<file path="src/rtl/cfg_bus_master_pkg.sv">
// cfg_bus_master_pkg: shared config bus widths, responder addresses and master FSM encoding.
package cfg_bus_master_pkg;
    localparam int WIDTH_CONFIG_ADDR = 4;
    localparam int WIDTH_CONFIG_DATA = 8;
    localparam int CFG_TIMEOUT = 16;
    localparam logic [WIDTH_CONFIG_ADDR-1:0] CFG_ADDR_UART_CTRL = 4'h5;
    localparam logic [WIDTH_CONFIG_ADDR-1:0] CFG_ADDR_UART_BAUD = 4'h6;
    typedef enum logic [1:0] {
        IDLE    = 2'd0,
        DRIVE   = 2'd1,
        RELEASE = 2'd2
    } cfg_state_t;
endpackage

</file>
<file path="src/rtl/cfg_bus_master_fifo.sv">
// cfg_req_fifo: synchronous request FIFO with extra-MSB pointers for full/empty.
module cfg_req_fifo #(
    parameter int WIDTH = 12,
    parameter int DEPTH = 4
) (
    input  logic             clk,
    input  logic             rst_n,
    input  logic             push,
    input  logic             pop,
    input  logic [WIDTH-1:0] din,
    output logic [WIDTH-1:0] dout,
    output logic             full,
    output logic             empty
);
    localparam int AW = $clog2(DEPTH);
    logic [WIDTH-1:0] mem [DEPTH];
    logic [AW:0] wp, rp;
    assign empty = wp == rp;
    assign full = wp == {~rp[AW], rp[AW-1:0]};
    assign dout = mem[rp[AW-1:0]];
    always_ff @(posedge clk) begin
        if (push) mem[wp[AW-1:0]] <= din;
    end
    always_ff @(posedge clk or negedge rst_n) begin
        if (!rst_n) begin
            wp <= '0;
            rp <= '0;
        end else begin
            if (push) wp <= wp + (AW+1)'(1);
            if (pop) rp <= rp + (AW+1)'(1);
        end
    end
endmodule

</file>
<file path="src/rtl/cfg_bus_master.sv">
// cfg_bus_master: queues write requests and issues each as one acknowledged or timed-out config bus transfer.
module cfg_bus_master #(
    parameter int WIDTH_CONFIG_ADDR = cfg_bus_master_pkg::WIDTH_CONFIG_ADDR,
    parameter int WIDTH_CONFIG_DATA = cfg_bus_master_pkg::WIDTH_CONFIG_DATA,
    parameter int FIFO_DEPTH = 4,
    parameter int TIMEOUT_CYCLES = cfg_bus_master_pkg::CFG_TIMEOUT
) (
    input  logic                         clk,
    input  logic                         rst_n,
    input  logic                         req_valid,
    input  logic [WIDTH_CONFIG_ADDR-1:0] req_addr,
    input  logic [WIDTH_CONFIG_DATA-1:0] req_data,
    output logic                         req_ready,
    output logic [WIDTH_CONFIG_ADDR-1:0] c_addr,
    output logic [WIDTH_CONFIG_DATA-1:0] c_data,
    output logic                         c_valid,
    input  logic                         c_ready,
    output logic                         rsp_valid,
    output logic                         rsp_err,
    output logic [WIDTH_CONFIG_ADDR-1:0] rsp_addr,
    output logic                         busy
);
    import cfg_bus_master_pkg::*;
    localparam int TW = $clog2(TIMEOUT_CYCLES);
    localparam logic [TW-1:0] TLAST = TW'(TIMEOUT_CYCLES - 1);
    cfg_state_t state, state_d;
    logic [TW-1:0] timer, timer_d;
    logic c_valid_d, rsp_valid_d, rsp_err_d, full, empty, pop;
    logic [WIDTH_CONFIG_ADDR-1:0] c_addr_d, rsp_addr_d, head_addr;
    logic [WIDTH_CONFIG_DATA-1:0] c_data_d, head_data;

    assign req_ready = !full;
    assign busy = !empty || state != IDLE;

    cfg_req_fifo #(
        .WIDTH(WIDTH_CONFIG_ADDR + WIDTH_CONFIG_DATA),
        .DEPTH(FIFO_DEPTH)
    ) u_fifo (
        .clk(clk),
        .rst_n(rst_n),
        .push(req_valid && !full),
        .pop(pop),
        .din({req_addr, req_data}),
        .dout({head_addr, head_data}),
        .full(full),
        .empty(empty)
    );

    always_ff @(posedge clk or negedge rst_n) begin
        if (!rst_n) begin
            state <= IDLE;
            timer <= '0;
            c_valid <= 1'b0;
            c_addr <= '0;
            c_data <= '0;
            rsp_valid <= 1'b0;
            rsp_err <= 1'b0;
            rsp_addr <= '0;
        end else begin
            state <= state_d;
            timer <= timer_d;
            c_valid <= c_valid_d;
            c_addr <= c_addr_d;
            c_data <= c_data_d;
            rsp_valid <= rsp_valid_d;
            rsp_err <= rsp_err_d;
            rsp_addr <= rsp_addr_d;
        end
    end

    // c_ready low while idle means a responder still holds the bus, so launch waits for it
    always_comb begin
        state_d = state;
        timer_d = timer;
        c_valid_d = c_valid;
        c_addr_d = c_addr;
        c_data_d = c_data;
        rsp_valid_d = 1'b0;
        rsp_err_d = rsp_err;
        rsp_addr_d = rsp_addr;
        pop = 1'b0;
        case (state)
            IDLE: if (!empty && c_ready) begin
                pop = 1'b1;
                c_addr_d = head_addr;
                c_data_d = head_data;
                c_valid_d = 1'b1;
                timer_d = '0;
                state_d = DRIVE;
            end
            DRIVE: if (!c_ready || timer == TLAST) begin
                c_valid_d = 1'b0;
                rsp_valid_d = 1'b1;
                rsp_err_d = c_ready;
                rsp_addr_d = c_addr;
                state_d = RELEASE;
            end else timer_d = timer + TW'(1);
            RELEASE: begin
                c_valid_d = 1'b0;
                state_d = c_ready ? IDLE : RELEASE;
            end
            default: state_d = IDLE;
        endcase
    end
endmodule

</file>
<file path="config.mk">
export PLATFORM = asap7
export DESIGN_NAME = cfg_bus_master
export DESIGN_NICKNAME = d
export VERILOG_FILES = /design/src/rtl/cfg_bus_master_pkg.sv /design/src/rtl/cfg_bus_master_fifo.sv /design/src/rtl/cfg_bus_master.sv
export SDC_FILE = /design/constraint.sdc
export NUM_CORES = 1
export LEC_CHECK = 0
export CAP_MARGIN = 20
export CELL_PAD_IN_SITES_DETAIL_PLACEMENT = 1
export CELL_PAD_IN_SITES_GLOBAL_PLACEMENT = 2
export CORE_MARGIN = 0.75
export CORE_UTILIZATION = 40
export CORNER = BC
export CTS_CLUSTER_DIAMETER = 8
export DETAILED_ROUTE_END_ITERATION = 10
export DONT_BUFFER_PORTS = 1
export GPL_TIMING_DRIVEN = 0
export PLACE_DENSITY_LB_ADDON = 0.1
export SKIP_LAST_GASP = 1
export SYNTH_ARGS = -nofsm -noshare
export SYNTH_HDL_FRONTEND = slang
export SYNTH_SLANG_ARGS = --single-unit
</file>
<file path="constraint.sdc">
# times in ps, capacitances in fF
create_clock -name clk -period 220 [get_ports clk]
set_input_delay 22 -clock clk [delete_from_list [all_inputs] [get_ports clk]]
set_output_delay 22 -clock clk [all_outputs]
set_load 5 [all_outputs]
</file>
Yosys cells after proc, flatten, opt, wreduce, memory -nomap -nowiden
Memory sizes are Yosys's and may differ from the RTL's. A register that Yosys moved wholly into a read port is not among the register bits.
Index checks and enable logic that the tools add are counted.
- flip-flop bits (word level): 19
- memory bits (writable): 48
- input port bits: 16
- output and inout bits: 21
- word-level logic and storage cells: 54
- memories kept: 1
- memory list (memory ; words ; bits a word ; rd ports ; clocked after memory_dff ; wr ports ; line ; text):
    u_fifo.mem ; 4 ; 12 ; 1 ; 1 ; 1 ; cfg_bus_master_fifo.sv:16 ; logic [WIDTH-1:0] mem [DEPTH];
- $add $sub $neg: 3
- equality and inequality tests: 8
- multiplexer cells: 16
- bitwise gates (word level): 1
- reduce and logical (&&, ||, !) cells: 17
- operators by type and width (cell ; count):
    2-to-1 mux 1 bit ; 8
    2-to-1 mux 4 bit ; 2
    case mux 4 bit (2 select lines) ; 1
    adder 3 x 1 -> 3 bit (second input constant) ; 2
    equality test 3 bit ; 2
    2-to-1 mux 2 bit ; 3
    inequality test 2 bit (second input constant) ; 3
    case mux 2 bit (3 select lines) ; 1
    AND reduction 2 bit ; 3
    AND reduction 3 bit ; 2
    adder 4 x 1 -> 4 bit (second input constant) ; 1
    equality test 4 bit (second input constant) ; 1
    zero test 1 bit ; 4
    nonzero test 2 bit ; 2
    case mux 1 bit (3 select lines) ; 1
    nonzero test 3 bit ; 1
    equality test 2 x 1 -> 1 bit (second input constant) ; 1
    equality test 2 bit (second input constant) ; 1
    logical AND 1 bit ; 2
    zero test 2 bit ; 1
    logical OR 1 bit ; 2
    inverter 1 bit ; 1

Depth between registers and ports, before layout
Gate-level depths: netlist of run 1.
- word-level depth: 6
- gate-level depth with buffers: 7
- mapped depth without buffers: 4

Modules after synthesis
From an unflattened synthesis of run 1, not the netlist that was laid out.
- cell total of the unflattened synthesis: 414
- area total of the unflattened synthesis: 54.821 µm²
- modules (own cells, without submodules) (module ; times used ; cells each ; area each (µm²) ; seq. area each (µm²)):
    cfg_req_fifo ; 1 ; 295 ; 37.631 ; 16.271
    cfg_bus_master ; 1 ; 119 ; 17.190 ; 9.477

Least setup slack after synthesis of run 1
Ideal clock, no wire load.
- path type: reg-to-reg
- start: reg u_fifo.rp[0]
- end: mem u_fifo.mem[2][6]
- library setup time: 15.0 ps
- arrival time: 168.1 ps
- required time: 205.0 ps
- path slack: 36.9 ps
- cell stages (with the launch flop): 7
- path buffers: 2
- period minus slack after synthesis: 183.1 ps
- cells stage by stage: DFFASRHQNx1 -> XOR2x1 -> OA31x2 -> BUFx4f -> NAND2x2 -> BUFx6f -> OA21x2
- word-level cells in the longest chain between the ends: 5
- RTL lines (item ; line ; text):
    start: declaration ; cfg_bus_master_fifo.sv:17 ; logic [AW:0] wp, rp;
    start signal: assignment ; cfg_bus_master_fifo.sv:30 ; if (pop) rp <= rp + (AW+1)'(1);
    equality test 3 bit ; cfg_bus_master_fifo.sv:19 ; assign full = wp == {~rp[AW], rp[AW-1:0]};
    zero test 1 bit ; cfg_bus_master.sv:41 ; .push(req_valid && !full),
    logical AND 1 bit ; cfg_bus_master.sv:41 ;
    2-to-1 mux 1 bit ; cfg_bus_master_fifo.sv:22 ; if (push) mem[wp[AW-1:0]] <= din;
    2-to-1 mux 1 bit (not written as such) ; cfg_bus_master_fifo.sv:22 ;
    end: declaration ; cfg_bus_master_fifo.sv:16 ;
Every way passes these cells.

Final worst setup path of run 1
- start: reg u_fifo.wp[1]
- end: out busy
- word-level cells in the longest chain between the ends: 3
- RTL lines (item ; line ; text):
    start: declaration ; cfg_bus_master_fifo.sv:17 ;
    start signal: assignment ; cfg_bus_master_fifo.sv:29 ; if (push) wp <= wp + (AW+1)'(1);
    equality test 3 bit ; cfg_bus_master_fifo.sv:18 ; assign empty = wp == rp;
    zero test 1 bit ; cfg_bus_master.sv:33 ; assign busy = !empty || state != IDLE;
    logical OR 1 bit ; cfg_bus_master.sv:33 ;
    end: declaration ; cfg_bus_master.sv:21 ; output logic busy
Every way passes these cells.

==> impl_metrics.tcl, run 1 <==
set metrics [dict create \
    status "completed" \
    critPathLaunchType "register" \
    synth_most_common_cell "INVx1" \
    drt_pass1_iterations 2 \
    grt_max_degree 32 \
    p_per_area_nw_per_um2 50290 \
    avgSynthCellArea_um2 0.1362 \
    die_y_um 13.23 \
    rows 43 \
    synthTopCellsByCount "INVx1 (64), DFFHQNx1 (48), NAND2x1 (42)" \
    ys.flop_type "DFFHQNx1" \
    synth-seq-cells 79 \
    vias_per_cell 6.410 \
    setup_viol 0 \
    cts_tree "done" \
    die_area_um2 175.0 \
    cts_max_level 3 \
    ant_nets 0 \
    hold_violations 0 \
    core_um2 136.0 \
    cts_buffers 9 \
    rsz0062_at_grt "false" \
    max_freq_ghz 4.784 \
    cp-end-kind "primary output" \
    syn_area_um2 55.03 \
    fin_crit_sh_pct 95.01 \
    grtUsageTotal_pct 8.586 \
    yosysTopAreaCellShare_pct 25.44 \
    fill_cells 915 \
    async_reset_ff_share_pct 39.24 \
    whs_ps 3.388 \
    drive_above_1_share_pct 36.84 \
    slew_violations 0 \
    hold_class "primary input to register" \
    grt_pass1_wl_um 1836 \
    cts_sinks 79 \
    p_leak_uw 0.03505 \
    root_buffer "BUFx4" \
    wl_per_cell_um 2.024 \
    ir_drop_mv 10.16 \
    pin_count 37 \
    cp.required_ps 198 \
    fin_nets 505 \
    port_buffers 0 \
    routed-via-count 3718 \
    slowest_delay_ps 45 \
    clk_pin_slew_ps 20 \
    crit_chain "BUFx6f, XNOR2x1, AND3x4, AND2x2, INVx2" \
    overflow 0 \
    worst_pin_slew_ps 105.1 \
    syn2layout_area_growth_pct 16.43 \
    ys_warn_count 1 \
    crit_arrival_ps 187 \
    skew_ps 3.318 \
    drtIter0Drc 71 \
    synth_top_area_cell "DFFHQNx1" \
    clk_path_buf_depth 2 \
    crit_family "flip-flops" \
    grt_pass1_vias 3611 \
    maxSlewHeadroom_pct 67.16 \
    crit_slowest_cell "DFFASRHQNx1" \
    die_w_um 13.23 \
    gp_congestion 0.5346 \
    fin_crit_ps 209.0 \
    postLayoutCoreUtil_pct 47.09 \
    wl_um 1174 \
    cap_violations 0 \
    n_antenna_cell 0 \
    synthTopCellsByArea "DFFHQNx1 (25%), DFFASRHQNx1 (21%), NAND2x1 (6.7%), AND3x1 (5.7%), OA21x2 (5.6%)" \
    fin_setup_tns_ps 0 \
    path_max_fanout 6 \
    worstSkewPairLatency_ps 49 \
    drc 0 \
    initial_core_util_pct 40.45 \
    path_class "register to primary output" \
    ys_seq_area_share_pct 46.79 \
    post-dp-hpwl_um 793.8 \
    syn_inst 404 \
    synthDistinctLibCells 33 \
    path_buf_inv 2 \
]
-- routing by layer --
metal  up-vias  GRT usage [%]  wire length [um]
M7           -              0                 0
M6           0              0                 0
M5           0          2.822                29
M4          29          1.696                53
M3         117          17.38               568
M2        2115          20.08               523
M1        1457              -                 -
-- flip-flops by register name (all words and copies together) (netlist names) --
| register | flops |
|---|---|
| u_fifo.mem | 48 |
| c_data | 8 |
| c_addr | 4 |
| rsp_addr | 4 |
| timer | 4 |
| u_fifo.rp | 3 |
| u_fifo.wp | 3 |
| state | 2 |
| c_valid | 1 |
| rsp_err | 1 |
| rsp_valid | 1 |
-- cell families after synthesis --
| family | share of synthesized area (%) |
|---|---|
| simple gates | 18.79 |
| compound gates | 21.28 |
| buf+inv | 9.459 |
| flops | 46.79 |
| xor+xnor | 3.604 |
| other cells | 0.07949 |
-- repair_timing --
item / in CTS / in global routing
endpoints found under the hold margin: 80 / 8
endpoints found under the setup margin: 1 / 1
pin swaps: 0 / 1
hold buffers: 40 / 1
gates resized for setup: 1 / 0
setup buffers: 1 / 2
-- through the flow --
step | area [um2] | total power [uW] | cells | worst slack, ps
finish | 64.06 | 3222 | 580 | 10.99
global route | 64.06 | 3340 | 580 | 2.938
CTS | 63.82 | 3219 | 577 | 2.970
detailed placement | 58.84 | 2754 | 520 | 15.82
global placement | 58.84 | 2744 | 520 | 15.83
floorplan | 56.34 | 2578 | 434 | 36.91
-- worst paths after layout --
check,from,end,slack (ps),depth (start not counted)
worst max register to register,u_fifo.wp[1],c_addr[2],16,7
worst max-delay path,u_fifo.wp[1],busy,11,5
max in group asynchronous,rst_n,c_data[5],160,4
worst min register to register,timer[3],timer[3],41,1
worst min-delay path,req_data[6],u_fifo.mem[2][6],3,3
min in group asynchronous,rst_n,u_fifo.rp[0],8,3
-- cells in the final DEF (no fill, tap or decap), types with 2 or more instances in the layout --
| cell type | n |
|---|---|
| INVx1 | 63 |
| BUFx2 | 60 |
| DFFHQNx1 | 48 |
| NAND2x1 | 42 |
| AND3x1 | 36 |
| DFFASRHQNx1 | 31 |
| TIEHIx1 | 31 |
| OA21x2 | 30 |
| OA211x2 | 24 |
| AO21x1 | 22 |
| AO21x2 | 19 |
| OR3x1 | 15 |
| BUFx4 | 9 |
| AND2x2 | 6 |
| OAI21x1 | 6 |
| BUFx6f | 5 |
| BUFx3 | 5 |
| XNOR2x2 | 5 |
| NOR2x1 | 5 |
| BUFx4f | 4 |
| XOR2x2 | 3 |
| XNOR2x1 | 2 |
| AOI211x1 | 2 |
| XOR2x1 | 2 |
| NAND2x2 | 2 |
| NAND3x1 | 2 |
| AO31x2 | 2 |
| OR5x1 | 2 |
| INVx3 | 2 |
-- where the power goes --
| part | internal (uW) | leakage (uW) | total [uW] | switching (uW) |
|---|---|---|---|---|
| combinational | 811 | 0.0225 | 1680 | 870 |
| sequential | 991 | 0.0110 | 1140 | 147 |
| clock | 199 | 0.00158 | 402 | 204 |
| total | 2000 | 0.0350 | 3220 | 1220 |
-- area by class of cell --
cell class	instances	area [um2]	share of cell area, %
tap	86	2.508	3.914
inverter	64	2.814	4.392
timing repair buffer	44	3.251	5.075
buffer	27	2.406	3.755
clock inverter	3	0.2479	0.3869
clock buffer	13	1.706	2.663
tie	31	1.356	2.117
sequential	79	25.75	40.19
multi-input combinational	233	24.03	37.51
-- worst register-to-register path, delay by kind of cell (launching register included) --
family | cells | stage delay (ps)
flip-flops | 1 | 45
buffers and inverters | 3 | 62
AND/OR/NAND/NOR | 2 | 39
XOR/XNOR | 1 | 23
AO/OA/AOI/OAI | 1 | 22
(Power assumes the default switching activity.)
==> run 2, diff against run 1 <==
--- a/config.mk
+++ b/config.mk
@@ -19,4 +19,6 @@
 export SKIP_LAST_GASP = 1
 export SYNTH_ARGS = -nofsm -noshare
 export SYNTH_HDL_FRONTEND = slang
+export SYNTH_HIERARCHICAL = 1
+export SYNTH_MINIMUM_KEEP_SIZE = 0
 export SYNTH_SLANG_ARGS = --single-unit
==> run 2 against run 1 <==
Register-to-register slack got worse by 14 ps. Synthesized area decreased by 0.37%. Sequential cell count unchanged. Power increased by 7.3%. Setup slack got worse by 8.9 ps. Hold slack got worse by 0.74 ps. Critical path type is now register to register. Largest power group unchanged. Highest routed layer unchanged.
==> impl_metrics.tcl, run 2 <==
set metrics [dict create \
    status "completed" \
    port_buffers 0 \
    avgSynthCellArea_um2 0.1324 \
    cp.required_ps 267 \
    max_freq_ghz 4.589 \
    r2r_start "u_fifo/rp[1]" \
    drc 0 \
    ys_seq_area_share_pct 46.97 \
    synthSimpleGateAreaFrac_pct 19.31 \
    root_buffer "BUFx4" \
    clk_path_buf_depth 2 \
    core_um2 135.4 \
    fin_crit_ps 217.9 \
    dp_worst_setup_slack_ps -37.28 \
    crit_arrival_ps 265 \
    die_area_um2 174.4 \
    rsz0062_at_grt "true" \
    die_y_um 13.21 \
    hold_violations 0 \
    cpMostUsedCell "AND3x1" \
    initial_core_util_pct 40.48 \
    vias_per_cell 6.502 \
    critPathLaunch "u_fifo/rp[1]" \
    path_buf_inv 3 \
    rrSetupSlack_ps 2 \
    ys_warn_count 33 \
    cts_buffers 9 \
    synth_most_common_cell "INVx1" \
    synthDistinctLibCells 30 \
    grt_max_degree 32 \
    crit_family "simple AND/OR/NAND/NOR gates" \
    p_leak_uw 0.03613 \
    worst_slack_ps 2.097 \
    slew_violations 0 \
    gp_congestion 0.5471 \
    ys.flop_type "DFFHQNx1" \
    final_cell_mix "INVx1 (66), DFFHQNx1 (48), BUFx2 (42), OA21x2 (40), AO21x1 (39)" \
    pin_count 37 \
    skew_ps 3.167 \
    multi_input_area_um2 23.33 \
    syn_area_um2 54.82 \
    m2_length_um 534 \
    yosysTopAreaCellShare_pct 25.53 \
    worst_pin_slew_ps 109.3 \
    cts_sinks 79 \
    synth-seq-cells 79 \
    rows 43 \
    drive_above_1_share_pct 34.86 \
    fill_cells 918 \
    drt_pass1_iterations 4 \
    whs_ps 2.653 \
    cts_max_level 3 \
    critPathLaunchType "register" \
    grt_pass1_vias 3673 \
    r2r_cells 9 \
    final_area_um2 65.26 \
    drtIter0Drc 40 \
    synthAdderAreaFrac_pct 0 \
    post-dp-hpwl_um 825 \
    synth_xor_area_share_pct 2.048 \
    path_max_fanout 5 \
    maxSlewHeadroom_pct 65.85 \
    synth_compound_area_share_pct 20.64 \
    crit_chain "XNOR2x2, AND3x1, INVx2, AND2x4, AND3x1, BUFx6f, BUFx12f, NOR2x1, AO21x2" \
    setup_viol 0 \
    worstSkewPairLatency_ps 48 \
    grtUsageTotal_pct 8.951 \
    clk_pin_slew_ps 19 \
    async_reset_ff_share_pct 39.24 \
    p_per_area_nw_per_um2 52950 \
    ff_latch_area_um2 25.75 \
    cp-end-kind "register" \
    synth_top_area_cell "DFFHQNx1" \
    routed-via-count 3823 \
    cts_tree "done" \
    die_w_um 13.21 \
    wl_um 1236 \
    cp.depth 9 \
    fin_crit_sh_pct 99.05 \
    synthTopCellsByCount "INVx1 (67), DFFHQNx1 (48), OA21x2 (40)" \
    wl_per_cell_um 2.102 \
    ant_nets 0 \
    ir_drop_mv 11.64 \
    crit_end "u_fifo/mem[0][6]" \
    grt_pass1_wl_um 1908 \
    instances_no_fill 588 \
    dr_wl_m3_um 615 \
    largest_reg_flops 48 \
    synthTopCellsByArea "DFFHQNx1 (26%), DFFASRHQNx1 (21%), OA21x2 (7.4%), AO21x1 (6.2%), INVx1 (5.3%)" \
    fin_nets 513 \
    n_antenna_cell 0 \
    hold_class "primary input to register" \
    overflow 0 \
    slowest_delay_ps 51 \
    fin_setup_tns_ps 0 \
    final_common_cell "INVx1" \
    dp.cells 529 \
    wl_m4_um 53 \
    syn2layout_area_growth_pct 19.04 \
    path_class "register to register" \
    r2r-end "u_fifo/mem[0][6]" \
    cap_violations 0 \
    crit_slowest_cell "DFFASRHQNx1" \
    dpl-instance-area_um2 59.31 \
    synth_comb_area_leader "compound AO/OA/AOI/OAI gates" \
    syn_inst 414 \
]
==> run 2: kinds of logic after synthesis <==
logic type             count (synthesis)
AO/OA/AOI/OAI                        113
XOR/XNOR                               7
buffers and inverters                 98
flip-flops                            79
other                                  2
AND/OR/NAND/NOR                      115
==> run 2: worst min-delay path by stage <==
stage | endpoint | slack (ps) | from | depth (start not counted)
global route | u_fifo/mem[0][7] | 0.4 | req_data[7] | 3
detailed placement | rsp_addr[0] | 6 | rst_n | 0
global placement | rsp_addr[0] | 6 | rst_n | 0
finish | u_fifo/mem[0][7] | 3 | req_data[7] | 3
floorplan | c_addr[0] | 5 | rst_n | 0
CTS | u_fifo/mem[0][1] | 0.2 | req_data[1] | 3
==> run 2: what timing repair did <==
action	CTS	global route
hold buffers	28	4
pin swaps	6	3
endpoints found under the hold margin	80	4
gates resized for setup	10	0
endpoints found under the setup margin	68	57
gates cloned	1	0
setup buffers	13	1
==> run 2: per-stage QoR <==
stage / util [%] / total power [uW]
after global placement: 43.80 / 2899
after detailed placement: 43.80 / 2912
after floorplan: - / 2719
after CTS: 48.23 / 3489
after global routing: 48.19 / 3572
final: 48.19 / 3455
==> run 2: cell type report <==
| cell class | instances | share of cell area, % |
|---|---|---|
| Sequential cell | 79 | 39.45 |
| Multi-Input combinational cell | 235 | 35.75 |
| Timing Repair Buffer | 47 | 6.122 |
| Inverter | 69 | 4.692 |
| Buffer | 25 | 4.468 |
| Tap cell | 86 | 3.843 |
| Clock buffer | 13 | 3.284 |
| Tie cell | 31 | 2.078 |
| Clock inverter | 3 | 0.3128 |
==> run 2: per-layer routing <==
metal  GRT usage [%]  vias to the layer above  part of all wire [%]
M3             18.59                      139                    50
M2             20.37                     2156                    43
M6                 0                        0                     0
M4             1.795                       39                   4.3
M1                 -                     1489                     -
M5             2.789                        0                   2.6
M7                 0                        -                     0
==> run 2: power by group <==
group	switching, uW	internal (uW)
logic	915	903
registers	175	999
clock network	199	266
==> run 2: worst reg2reg max path, delay by kind of cell, from the launching register on <==
| kind | cells | stage delay, ps |
|---|---|---|
| AO/OA/AOI/OAI | 1 | 18 |
| XOR/XNOR | 1 | 31 |
| buffers and inverters | 3 | 45 |
| flip-flops | 1 | 51 |
| AND/OR/NAND/NOR | 4 | 72 |
==> run 3, diff against run 2 <==
--- a/config.mk
+++ b/config.mk
@@ -9,7 +9,7 @@
 export CELL_PAD_IN_SITES_DETAIL_PLACEMENT = 1
 export CELL_PAD_IN_SITES_GLOBAL_PLACEMENT = 2
 export CORE_MARGIN = 0.75
-export CORE_UTILIZATION = 40
+export CORE_UTILIZATION = 42
 export CORNER = BC
 export CTS_CLUSTER_DIAMETER = 8
 export DETAILED_ROUTE_END_ITERATION = 10
==> constraint.sdc (replaced) <==
# times in ps, capacitances in fF
create_clock -name clk -period 220 [get_ports clk]
set_input_delay 0 -clock clk [delete_from_list [all_inputs] [get_ports clk]]
set_output_delay 0 -clock clk [all_outputs]
set_load 5 [all_outputs]
==> run 3 against run 2 <==
The flow now finishes with violations (setup timing). Wire length increased by 5.1%. Final cell count increased by 6.0%. Power increased by 4.0%. Combinational power increased by 10%. Hold slack got worse by 1.1 ps. Count of clock-buffer cells in the layout decreased by 1. Critical path type unchanged.
==> impl_metrics.tcl, run 3 (synthesis results as in run 2) <==
set metrics [dict create \
    post-dp-hpwl_um 819.1 \
    drc 0 \
    skew_ps 3.014 \
    wl_per_cell_um 2.085 \
    die_w_um 12.92 \
    setup_viol 42 \
    grt_pass1_vias 3772 \
    fill_cells 902 \
    hold_violations 0 \
    final_area_um2 70.06 \
    grt_pass1_wl_um 1952 \
    ant_nets 0 \
    grt_max_degree 32 \
    power_uw 3593 \
    p_int_uw 2233 \
    vias_per_cell 6.334 \
    root_buffer "BUFx4" \
    slew_violations 0 \
    die_y_um 12.92 \
    fin_crit_sh_pct 104.2 \
    fin_nets 550 \
    syn2layout_area_growth_pct 27.79 \
    port_buffers 0 \
    n_antenna_cell 0 \
    power_frac_seq_pct 33.3 \
    crit_arrival_ps 268 \
    switching_share_pct 37.84 \
    dp_worst_setup_slack_ps -39.05 \
    violations "setup timing" \
    wl_um 1299 \
    max_freq_ghz 4.362 \
    p_leak_uw 0.04035 \
    instances_no_fill 623 \
    routed-via-count 3946 \
    hold_class "primary input to async pin" \
    drt_pass1_iterations 3 \
    cts_sinks 79 \
    cts_tree "done" \
    p_clk_share_pct 10.7 \
    drtIter0Drc 64 \
    path_max_fanout 6 \
    dpl-instance-area_um2 59.25 \
    status "complete, but fails checks" \
    rsz0062_at_grt "true" \
    dp.cells 527 \
    cts_buffers 9 \
    final_cell_mix "BUFx2 (66), INVx1 (65), DFFHQNx1 (48), OA21x2 (40), AO21x1 (39)" \
    p_per_area_nw_per_um2 51290 \
    ir_drop_mv 12.33 \
    overflow 0 \
    largest_reg_flops 48 \
    p_comb_share_pct 56.0 \
    initial_core_util_pct 42.43 \
    switchingPower_uw 1359 \
    fin_crit_ps 229.3 \
    path_class "register to register" \
    clk_pin_slew_ps 19 \
    cap_violations 0 \
    worst_slack_ps -9.277 \
    clk_path_buf_depth 2 \
    die_area_um2 167.0 \
    gp_congestion 0.5522 \
    core_um2 129.2 \
    critPathLaunchType "register" \
    rows 42 \
    grtUsageTotal_pct 9.654 \
    ff_latch_area_um2 25.75 \
    pin_count 37 \
    cp.required_ps 259 \
    cts_max_level 3 \
    multi_input_area_um2 24.39 \
    worst_pin_slew_ps 110.9 \
    drive_above_1_share_pct 43.04 \
    final_common_cell "BUFx2" \
    maxSlewHeadroom_pct 65.35 \
    cp-end-kind "register" \
    worstSkewPairLatency_ps 47 \
]
[run 3: per-layer routing]
| layer | vias up | global-route usage (%) | routed length, um | part of all wire (%) |
|---|---|---|---|---|
| M5 | 0 | 2.882 | 26 | 2.0 |
| M1 | 1563 | - | - | - |
| M3 | 173 | 19.71 | 667 | 51 |
| M4 | 30 | 1.887 | 80 | 6.2 |
| M6 | 0 | 0 | 0 | 0 |
| M7 | - | 0 | 0 | 0 |
| M2 | 2180 | 22.53 | 525 | 40 |
[run 3: timing repair]
action,in CTS,in global routing
resized for setup,10,54
pin swaps,7,12
hold buffers,56,0
hold endpoints to repair,90,0
endpoints found under the setup margin,70,62
setup buffers,13,6
gates cloned,1,6
[run 3: power by group through the flow]
stage	registers [uW]	clock network (uW)	logic, uW
after floorplan	1180	0	1540
after global placement	1200	0	1700
after detailed placement	1200	0	1710
after CTS	1170	390	1830
after global routing	1210	405	2100
final	1200	384	2010
[run 3: cell type report]
| type | instances | area share, % |
|---|---|---|
| repair buffers | 82 | 10.74 |
| plain buffers | 27 | 5.161 |
| multi-input cells | 235 | 34.82 |
| flip-flops and latches | 79 | 36.75 |
| tie cells | 31 | 1.935 |
| inverters | 69 | 4.433 |
| clock buffers | 12 | 2.227 |
| clock inverters | 4 | 0.4370 |
| well taps | 84 | 3.496 |
[run 3: worst paths after layout]
kind / start / to / slack [ps] / cells past startpoint
setup / recovery: u_fifo/rp[0] / u_fifo/mem[1][7] / -9 / 9
hold / removal: rst_n / u_fifo/wp[2] / 2 / 4
setup reg to reg: u_fifo/rp[0] / u_fifo/mem[1][7] / -9 / 9
hold reg to reg: u_fifo/mem[2][7] / u_fifo/mem[2][7] / 36 / 1
max in group asynchronous: rst_n / c_data[3] / 190 / 4
min in group clk: req_valid / u_fifo/mem[3][11] / 5 / 4
[run 3: critical path, stage by stage (launching register included)]
cell	delay, ps
DFFASRHQNx1	58
XNOR2x2	31
AND3x1	14
INVx2	13
AND2x4	22
BUFx6f	14
INVx4	6
OR3x2	30
BUFx6f	17
AOI21x1	8
[run 3: through the flow]
step                hold slack, ps  TNS (ps)  utilization (%)
floorplan                   -16.90    -425.5                -
global placement            -16.29     -1416            45.86
detailed placement          -16.41     -1452            45.86
CTS                          1.008    -97.39            51.53
global route                 2.801    -608.8            54.22
finish                       1.581    -205.1            54.22
